$ cat config.mk
export PLATFORM = ihp-sg13g2
export DESIGN_NAME = lsu_unit
export DESIGN_NICKNAME = d
export VERILOG_FILES = /design/src/rtl/lsu_unit.sv
export SDC_FILE = /design/constraint.sdc
export NUM_CORES = 1
export LEC_CHECK = 0
export ABC_AREA = 0
export BUFFER_PORTS_ARGS = -buffer_cell sg13g2_buf_2
export CORE_ASPECT_RATIO = 1.4
export CORE_UTILIZATION = 52
export DETAILED_ROUTE_END_ITERATION = 10
export GPL_TIMING_DRIVEN = 0
export PLACE_DENSITY_LB_ADDON = 0.2
export SYNTH_ARGS = -nofsm -noshare
export SYNTH_HDL_FRONTEND = slang
export SYNTH_SLANG_ARGS = --single-unit
$ cat constraint.sdc
create_clock -name clk -period 1.34 [get_ports clk]
set_input_delay 0.067 -clock clk [delete_from_list [all_inputs] [get_ports clk]]
set_output_delay 0.067 -clock clk [all_outputs]
set_load 0.01 [all_outputs]
$ cat src/rtl/lsu_unit.sv
// Load/store unit between the ALU and data memory: one valid/ready beat per access, load data extended for writeback.
// Latency: store 2 cycles from capture to done with mem_ready high; load 2 cycles plus memory read latency.
// Backpressure: holds mem_valid and request fields until mem_ready; busy stalls the core for the whole access.
//
// Ports:
//   clk, reset                      core clock, synchronous active-high reset
//   req_valid/req_write/req_size/   core request; held until done
//   req_unsigned/addr/wdata
//   busy, done, rdata, misaligned   stall, completion pulse, load result, misaligned-reject flag
//   mem_valid/mem_ready/mem_we/     data memory request channel (word-aligned address, byte enables)
//   mem_addr/mem_wdata/mem_be
//   mem_rvalid/mem_rdata            data memory read return
//
// Optional build macro LSU_MISALIGN_SPLIT_EN: when defined, misaligned accesses are split into
// two word beats (REQ2/WAIT2) instead of being rejected; misaligned is then tied low.

module lsu_unit #(
  parameter int ADDR_WIDTH = 32
) (
  input  logic                  clk,
  input  logic                  reset,
  input  logic                  req_valid,
  input  logic                  req_write,
  input  logic [1:0]            req_size,
  input  logic                  req_unsigned,
  input  logic [ADDR_WIDTH-1:0] addr,
  input  logic [31:0]           wdata,
  output logic                  busy,
  output logic                  done,
  output logic [31:0]           rdata,
  output logic                  misaligned,
  output logic                  mem_valid,
  input  logic                  mem_ready,
  output logic                  mem_we,
  output logic [ADDR_WIDTH-1:0] mem_addr,
  output logic [31:0]           mem_wdata,
  output logic [3:0]            mem_be,
  input  logic                  mem_rvalid,
  input  logic [31:0]           mem_rdata
);

  typedef enum logic [2:0] {
    IDLE  = 3'd0,
    REQ   = 3'd1,
    WAIT  = 3'd2,
    RESP  = 3'd3,
    REQ2  = 3'd4,
    WAIT2 = 3'd5
  } state_t;

  state_t state;

  // Captured request attributes needed after the IDLE cycle.
  logic [1:0] off_q;
  logic [1:0] size_q;
  logic       unsigned_q;
  logic       write_q;

  // Sign/zero extension of a right-justified byte/half; word passes through.
  function automatic logic [31:0] extend(input logic [31:0] v,
                                         input logic [1:0]  sz,
                                         input logic        uns);
    logic [31:0] r;
    case (sz)
      2'b00:   r = uns ? {24'h0, v[7:0]}  : {{24{v[7]}}, v[7:0]};
      2'b01:   r = uns ? {16'h0, v[15:0]} : {{16{v[15]}}, v[15:0]};
      default: r = v;
    endcase
    return r;
  endfunction

  // Request decode, valid only while sampled in IDLE.
  logic [1:0]            off;
  logic [3:0]            base_be;
  logic [3:0]            be_lo;
  logic                  req_mis;
  logic [31:0]           rep_data;
  logic [ADDR_WIDTH-1:0] word_addr;

  assign off       = addr[1:0];
  assign word_addr = {addr[ADDR_WIDTH-1:2], 2'b00};
  assign be_lo     = base_be << off;

  always_comb begin
    base_be  = 4'b1111;
    rep_data = wdata;
    req_mis  = 1'b0;
    case (req_size)
      2'b00: begin
        base_be  = 4'b0001;
        rep_data = {4{wdata[7:0]}};
      end
      2'b01: begin
        base_be  = 4'b0011;
        rep_data = {2{wdata[15:0]}};
        req_mis  = off[0];
      end
      default: begin
        req_mis  = (off != 2'b00);
      end
    endcase
  end

  // Load lane select: move the addressed lane down to bit 0.
  logic [5:0]  rd_sh;
  logic [31:0] lane_data;
  assign rd_sh     = {1'b0, off_q, 3'b000};
  assign lane_data = mem_rdata >> rd_sh;

`ifdef LSU_MISALIGN_SPLIT_EN
  // Split path: beat 1 carries lanes off..3 of word W, beat 2 the spill into word W+4.
  logic [5:0]  wr_sh;
  logic [31:0] rot_data;
  logic [3:0]  be_hi;
  logic [3:0]  be2_q;
  logic        split_q;
  logic [31:0] beat1_q;
  logic [31:0] joined;

  assign wr_sh    = {1'b0, off, 3'b000};
  // off is never 0 on the split path, so the complementary shift stays below 32.
  assign rot_data = (wdata << wr_sh) | (wdata >> (6'd32 - wr_sh));
  assign be_hi    = base_be >> (3'd4 - {1'b0, off});
  assign joined   = (beat1_q >> rd_sh) | (mem_rdata << (6'd32 - rd_sh));
  assign misaligned = 1'b0;
`else
  logic misaligned_q;
  assign misaligned = misaligned_q;
`endif

  assign busy = (state == REQ) || (state == WAIT) || (state == REQ2) ||
                (state == WAIT2) || ((state == IDLE) && req_valid);

  always_ff @(posedge clk) begin
    if (reset) begin
      state      <= IDLE;
      mem_valid  <= 1'b0;
      mem_we     <= 1'b0;
      mem_addr   <= '0;
      mem_wdata  <= 32'h0;
      mem_be     <= 4'b0000;
      rdata      <= 32'h0;
      done       <= 1'b0;
      off_q      <= 2'b00;
      size_q     <= 2'b00;
      unsigned_q <= 1'b0;
      write_q    <= 1'b0;
`ifdef LSU_MISALIGN_SPLIT_EN
      be2_q      <= 4'b0000;
      split_q    <= 1'b0;
      beat1_q    <= 32'h0;
`else
      misaligned_q <= 1'b0;
`endif
    end else begin
      done <= 1'b0;
`ifndef LSU_MISALIGN_SPLIT_EN
      misaligned_q <= 1'b0;
`endif
      case (state)
        IDLE: begin
          if (req_valid) begin
            off_q      <= off;
            size_q     <= req_size;
            unsigned_q <= req_unsigned;
            write_q    <= req_write;
            if (!req_mis) begin
              mem_valid <= 1'b1;
              mem_we    <= req_write;
              mem_addr  <= word_addr;
              mem_be    <= be_lo;
              mem_wdata <= rep_data;
`ifdef LSU_MISALIGN_SPLIT_EN
              split_q   <= 1'b0;
`endif
              state     <= REQ;
            end else begin
`ifdef LSU_MISALIGN_SPLIT_EN
              mem_valid <= 1'b1;
              mem_we    <= req_write;
              mem_addr  <= word_addr;
              mem_be    <= be_lo;
              mem_wdata <= rot_data;
              be2_q     <= be_hi;
              split_q   <= 1'b1;
              state     <= REQ;
`else
              // Rejected: no memory beat, loads return zero.
              if (!req_write) rdata <= 32'h0;
              done         <= 1'b1;
              misaligned_q <= 1'b1;
              state        <= RESP;
`endif
            end
          end
        end

        REQ: begin
          if (mem_ready) begin
            mem_valid <= 1'b0;
            if (!write_q) begin
              state <= WAIT;
            end else begin
`ifdef LSU_MISALIGN_SPLIT_EN
              if (split_q) begin
                mem_valid <= 1'b1;
                mem_addr  <= mem_addr + ADDR_WIDTH'(4);
                mem_be    <= be2_q;
                state     <= REQ2;
              end else begin
                done  <= 1'b1;
                state <= RESP;
              end
`else
              done  <= 1'b1;
              state <= RESP;
`endif
            end
          end
        end

        WAIT: begin
          if (mem_rvalid) begin
`ifdef LSU_MISALIGN_SPLIT_EN
            if (split_q) begin
              beat1_q   <= mem_rdata;
              mem_valid <= 1'b1;
              mem_addr  <= mem_addr + ADDR_WIDTH'(4);
              mem_be    <= be2_q;
              state     <= REQ2;
            end else begin
              rdata <= extend(lane_data, size_q, unsigned_q);
              done  <= 1'b1;
              state <= RESP;
            end
`else
            rdata <= extend(lane_data, size_q, unsigned_q);
            done  <= 1'b1;
            state <= RESP;
`endif
          end
        end

`ifdef LSU_MISALIGN_SPLIT_EN
        REQ2: begin
          if (mem_ready) begin
            mem_valid <= 1'b0;
            if (write_q) begin
              done  <= 1'b1;
              state <= RESP;
            end else begin
              state <= WAIT2;
            end
          end
        end

        WAIT2: begin
          if (mem_rvalid) begin
            rdata <= extend(joined, size_q, unsigned_q);
            done  <= 1'b1;
            state <= RESP;
          end
        end
`endif

        // done was raised on entry; return to IDLE without capturing.
        RESP: state <= IDLE;

        default: state <= IDLE;
      endcase
    end
  end

endmodule

==> impl_metrics.py, run 1 <==
metrics = {
    "run_status": {
        "run_status": "finished with violations",
        "failing_checks": "max-fanout violations",
    },
    "routing": {
        "route.detailed.vias_per_inst": 5.69,
        "route.detailed.wl_per_inst_um": 26.5,
        "route.vias.total": 6277,
        "detailed_router_s_first_iteration_violation_count": 476,
        "wl_metal3_mm": 11.1,
        "metal4_length_mm": 2.49,
        "wl_metal2_mm": 15.7,
        "wl_mm": 29.3,
        "remaining_drc_errors": 0,
        "first_pass_iters": 5,
        "postRouteAntennaNets": 0,
    },
    "floorplan": {
        "floorplan.core_area_sq_mm": 0.0192,
        "die_width_um": 154,
        "fp.dieH_um": 201,
        "initial_core_util_pct": 53.3,
        "taps": 0,
        "num_io_pins": 210,
        "rows": 43,
        "area_of_the_die_sq_mm": 0.0309,
    },
    "worst_hold_path": {
        "min-delay-path-class": "primary input to flop",
    },
    "cts": {
        "cts-buffers-inserted": 17,
        "worst_skew_pair.late_latency_ns": 0.30,
        "cts.sink_count": 110,
        "tritoncts_clock_tree": "built",
        "root_buffer": "buf_8",
        "clock_tree.buffer_depth": 2,
        "cts_clock_pin_slew_for_the_worst_setup_and_hold_paths_ns": 0.03,
        "clock_tree.htree_level_count": 4,
    },
    "power": {
        "seq_pwr_share_pct": 54.2,
        "power.share.switching_pct": 18.9,
        "pwr-share-comb_pct": 14.7,
        "clkPwrFrac_pct": 31.1,
        "cellPowerDensity_mw_per_mm2": 572,
        "ir_worst_vdd_mv": 26.7,
        "p_sw_uw": 1660,
        "leak_pwr_uw": 0.362,
        "cellInternalPower_uw": 7100,
    },
    "sta": {
        "setup_viol_count_final": 0,
        "worst-slew-pin-transition_ns": 0.255,
        "fin_crit_sh_pct": 97.6,
        "worst_slew_margin_rel_pct": 89.8,
        "max_clock_freq_mhz": 765,
        "drv_fanout": 1,
        "totalNegativeSetupSlack_ns": 0,
        "final_hold_viol_count": 0,
        "final-max-slew-violation-count": 0,
        "finalWorstPathRequiredPeriod_ns": 1.31,
        "post-route-worst-setup-slack_ns": 0.0321,
        "finClkSkew_ns": 0.00937,
    },
    "placed_design": {
        "post-dp-hpwl_mm": 22.0,
        "detailedPlace.worstSlack_ns": -0.522,
        "port-buffer-count": 204,
        "dpl_cell_area_sq_mm": 0.0132,
        "gp_congestion": 0.572,
    },
    "global_routing": {
        "grt_first_pass_wirelength_mm": 42.5,
        "grt_start_max_net_pins": 17,
        "globalRouteOverflowTotal": 0,
        "via_count_of_the_first_global_routing_pass": 5915,
        "groute.usage.overall_pct": 12.5,
        "grt_antenna_before_repair": 0,
    },
    "worst_setup_path": {
        "startpoint_type": "flop",
        "worst_setup_path_end_kind": "flop",
        "cpLargestDelayFamily": "buffers and inverters",
        "worst_ep_arrival_time_ns": 1.49,
        "sum_of_buffers_and_inverters_on_the_critical_path": 5,
        "path_max_fanout": 8,
        "critPathMaxStageDelay_ns": 0.19,
        "worstPathCellList": "buf_8 > buf_8 > nand3b_1 > buf_4 > nor4_2 > buf_4 > buf_1 > a22oi_1 > nand2_1",
        "worst_path_max_delay_cell": "dfrbpq_2",
        "timing_worst_setup_path_type": "flop to flop",
        "required_ns": 1.52,
    },
    "synthesis": {
        "synth-xor-area-share_pct": 0.284,
        "area_fraction_in_compound_gates_after_synthesis_pct": 17.4,
        "synth_simple_gate_area_share_pct": 20.8,
        "syn-mean-instance-area_sq_um": 15.5,
        "synthMuxAreaShare_pct": 2.48,
        "combinational_family_with_the_most_area_after_synthesis": "simple AND/OR/NAND/NOR gates",
        "ys_ff_latch": 110,
        "synthDistinctLibCells": 32,
        "syn-cell-area_sq_mm": 0.0102,
        "synth_seq_area_share_pct": 52.7,
        "syn_inst": 659,
        "synth-main-ff-cell": "dfrbpq_1",
        "synth-warning-count": 1,
    },
    "final_layout": {
        "num_antenna_cells": 0,
        "layout-area-overhead-vs-synth_pct": 49.8,
        "layout.core_utilization_pct": 79.9,
        "drive_gt1_share_pct": 26.4,
        "design.final.nets": 1209,
        "design_area_sq_mm": 0.0153,
    },
    "run": {
        "cap_violations": 0,
    },
}
-- metrics by stage --
step	std cells	power, uW	hold WS (ns)
6_report	1104	8760	0.0132
5_1_grt	1104	9030	0.0138
4_1_cts	1101	8670	0.00117
3_5_place_dp	1021	5810	0.243
3_3_place_gp	973	5730	0.237
2_1_floorplan	769	5340	0.173
-- routing by layer --
metal	part of all wire [%]	global-route usage, %	up-vias
Metal2	54	35.6	2871
Metal4	8.5	1.18	2
Metal5	0.031	0	-
Metal1	-	-	3064
Metal3	38	16.2	340
-- worst register-to-register path, stage delays in order, from the launching register on --
cell      delay (ns)
dfrbpq_2        0.19
buf_8           0.07
buf_8           0.07
nand3b_1        0.11
buf_4           0.11
nor4_2          0.15
buf_4           0.16
buf_1           0.18
a22oi_1         0.10
nand2_1         0.05
-- final cells by class --
cell class              instances  area, sq um
clock buffers                  17          749
flip-flops and latches        110         5390
inverters                      13         70.8
fillers                       810         3860
multi-input cells             473         4240
tie cells                     112          813
plain buffers                  58          668
clock inverters                 2         10.9
repair buffers                319         3390
-- worst paths after layout --
path                            startpoint         to  slack, ns  cells past startpoint
worst max-delay path              state[1]  rdata[21]       0.03                      9
worst min-delay path               addr[1]   off_q[1]       0.01                      3
worst max register to register    state[1]  rdata[21]       0.03                      9
worst min register to register   rdata[14]  rdata[14]       0.28                      2
-- sequential cells by signal, summed over array words and instances, names as in the netlist, 2 cells and up --
signal	count
size_q	2
rdata	32
mem_addr	30
state	2
mem_wdata	32
off_q	2
mem_be	4
-- repair_timing --
action | 4_1_cts | 5_1_grt
hold endpoints to repair | 49 | 1
resized for setup | 46 | 45
setup endpoints to repair | 98 | 92
hold buffers | 48 | 1
pin swaps | 4 | 9
gates cloned | 0 | 0
setup buffers | 15 | 5
-- power groups by stage --
| stage | combinational (uW) | sequential [uW] | clock (uW) |
|---|---|---|---|
| 5_1_grt | 1390 | 4750 | 2880 |
| 2_1_floorplan | 534 | 4810 | 0 |
| 3_5_place_dp | 1020 | 4780 | 0 |
| 6_report | 1290 | 4750 | 2730 |
| 4_1_cts | 1170 | 4740 | 2760 |
| 3_3_place_gp | 957 | 4780 | 0 |
-- synthesized netlist by cell type (2+ instances only) --
library cell / instances / area share [%]
buf_8: 3 / 0.69
a21oi_1: 123 / 11
buf_2: 14 / 1.2
nor2_2: 2 / 0.21
or2_1: 4 / 0.35
nor2_1: 34 / 2.4
buf_1: 37 / 2.6
nand3_1: 5 / 0.44
nand3b_1: 10 / 1.2
and2_1: 10 / 0.89
buf_4: 7 / 0.99
nor3_1: 5 / 0.44
nand2b_1: 4 / 0.35
nand2_2: 2 / 0.21
inv_1: 13 / 0.69
o21ai_1: 46 / 4.1
a22oi_1: 20 / 2.1
mux2_1: 14 / 2.5
nor2b_1: 24 / 2.1
dfrbpq_1: 110 / 53
nand2_1: 161 / 11
-- cell families (layout without fill, tap and decap cells) --
kind of cell	after synthesis	in the layout
simple gates	266	266
compound gates	191	191
flops	110	110
buf+inv	74	409
mux	14	14
other cells	2	112
xor+xnor	2	2
-- layout by cell type (no fill, tap or decap), drive strengths merged, types with 20 or more instances in the layout --
cell type | Yosys | layout
a21oi | 123 | 123
a22oi | 20 | 20
buf | 61 | 345
dfrbpq | 110 | 110
dlygate4sd3 | 0 | 49
nand2 | 163 | 163
nor2 | 36 | 36
nor2b | 25 | 25
o21ai | 46 | 46
tiehi | 1 | 110
No activity file was read; power rests on OpenSTA's default activity.
==> run 2: changes to the inputs <==
Settings changed: CORE_MARGIN set to 17, GPL_ROUTABILITY_DRIVEN set to 1, SKIP_CTS_REPAIR_TIMING set to 1.
==> impl_metrics.py, run 2 (same netlist as run 1, synthesis figures left out) <==
metrics = {
    "worst_hold_path": {
        "min-delay-path-class": "primary input to flop",
    },
    "routing": {
        "wl_mm": 29.2,
        "route.vias.total": 6067,
        "first_pass_iters": 5,
        "route.detailed.wl_per_inst_um": 26.6,
        "route.detailed.vias_per_inst": 5.53,
        "detailed_router_s_first_iteration_violation_count": 374,
        "remaining_drc_errors": 0,
        "postRouteAntennaNets": 0,
    },
    "final_layout": {
        "layout_commonest_cell": "buf_2",
        "num_antenna_cells": 0,
        "layout-area-overhead-vs-synth_pct": 47.6,
        "largestRegisters": "mem_wdata (32), rdata (32), mem_addr (30)",
        "drive_gt1_share_pct": 25.3,
        "layout.core_utilization_pct": 78.7,
        "most-common-layout-cells": "224 x buf_2, 161 x nand2_1, 121 x a21oi_1, 110 x tiehi, 109 x dfrbpq_1",
        "design.final.nets": 1202,
    },
    "worst_setup_path": {
        "path_max_fanout": 8,
        "slack_of_the_worst_reg_to_reg_path_ns": 0.06,
        "worstSetupEndpoint": "rdata[27]",
        "required_ns": 1.51,
        "startpoint_type": "flop",
        "timing_worst_setup_path_type": "flop to flop",
        "reg_to_reg_endpoint": "rdata[27]",
        "reg2regPathDepth": 10,
        "worst_setup_path_end_kind": "flop",
        "worst_ep_arrival_time_ns": 1.46,
        "critical_path.startpoint": "state[0]",
        "r2r-start": "state[0]",
    },
    "placed_design": {
        "post-dp-hpwl_mm": 22.2,
        "gp_congestion": 0.580,
        "port-buffer-count": 204,
    },
    "power": {
        "ir_worst_vdd_mv": 24.8,
        "cellPowerDensity_mw_per_mm2": 574,
        "leak_pwr_uw": 0.369,
    },
    "global_routing": {
        "globalRouteOverflowTotal": 0,
        "groute.usage.overall_pct": 12.0,
        "grt_start_max_net_pins": 17,
        "via_count_of_the_first_global_routing_pass": 5724,
        "grt_antenna_before_repair": 0,
        "grt_first_pass_wirelength_mm": 40.3,
    },
    "sta": {
        "worst-slew-pin-transition_ns": 0.410,
        "drv_fanout": 1,
        "finalWorstPathRequiredPeriod_ns": 1.28,
        "max_clock_freq_mhz": 779,
        "totalNegativeSetupSlack_ns": 0,
        "final_hold_viol_count": 0,
        "fin_crit_sh_pct": 95.8,
        "worst_slew_margin_rel_pct": 83.7,
        "final-max-slew-violation-count": 0,
        "setup_viol_count_final": 0,
        "finClkSkew_ns": 0.00454,
    },
    "run_status": {
        "failing_checks": "max-fanout violations",
        "run_status": "finished with violations",
    },
    "cts": {
        "clock_tree.buffer_depth": 2,
        "tritoncts_clock_tree": "built",
        "cts-buffers-inserted": 17,
        "clock_tree.htree_level_count": 4,
        "cts_clock_pin_slew_for_the_worst_setup_and_hold_paths_ns": 0.03,
        "worst_skew_pair.late_latency_ns": 0.29,
        "root_buffer": "buf_8",
        "cts.sink_count": 110,
    },
    "floorplan": {
        "taps": 0,
        "floorplan.core_area_sq_mm": 0.0192,
        "num_io_pins": 210,
        "fp.dieH_um": 200,
        "area_of_the_die_sq_mm": 0.0305,
        "rows": 43,
        "die_width_um": 153,
        "initial_core_util_pct": 53.3,
    },
    "run": {
        "cap_violations": 0,
    },
}
[run 2: worst min-delay path by stage]
stage	startpoint	end	slack [ns]	cells after the start
finish	wdata[4]	mem_wdata[4]	0.01	3
global route	wdata[4]	mem_wdata[4]	0.01	3
CTS	addr[10]	mem_addr[10]	-0.07	3
detailed placement	addr[25]	mem_addr[25]	0.24	3
global placement	addr[31]	mem_addr[31]	0.24	3
floorplan	addr[10]	mem_addr[10]	0.17	2
[run 2: worst max-delay path, cell delays in order (launching register included)]
cell and delay (ns):
dfrbpq_2 0.21, buf_16 0.09, nand3b_1 0.10, buf_4 0.09
or2_1 0.14, buf_8 0.09, or4_1 0.18, buf_8 0.09
buf_8 0.08, buf_16 0.07, nand2_1 0.03
[run 2: power by group]
group | total [uW] | internal (uW) | switching, uW
Combinational | 1210 | 564 | 648
Clock | 2710 | 1790 | 918
Sequential | 4750 | 4690 | 61.1
Total | 8670 | 7040 | 1630
[run 2: final cells by class]
cell class	instances	area, sq um
fill	826	4090
timing repair buffer	313	3320
inverter	13	70.8
buffer	57	543
sequential	110	5390
clock buffer	17	749
multi-input combinational	473	4210
clock inverter	2	10.9
tie	112	813
[run 2: layer usage]
| layer | wire (um) | track usage, % | up-vias |
|---|---|---|---|
| Metal4 | 1810 | 0.946 | 0 |
| Metal3 | 11200 | 16.5 | 218 |
| Metal5 | 0 | 0 | - |
| Metal1 | - | - | 3048 |
| Metal2 | 16100 | 32.7 | 2801 |
[run 2: metrics by stage]
step                setup slack, ns  cells  instance area, sq um  total power (uW)  hold slack [ns]
floorplan                     0.171    769                 11000              5340            0.173
detailed placement           -0.511   1021                 13200              5810            0.243
global route                -0.0204   1097                 15100              8940           0.0116
finish                       0.0556   1097                 15100              8670           0.0138
global placement            -0.0753    973                 12900              5740            0.236
CTS                          -0.533   1040                 14000              8520          -0.0740
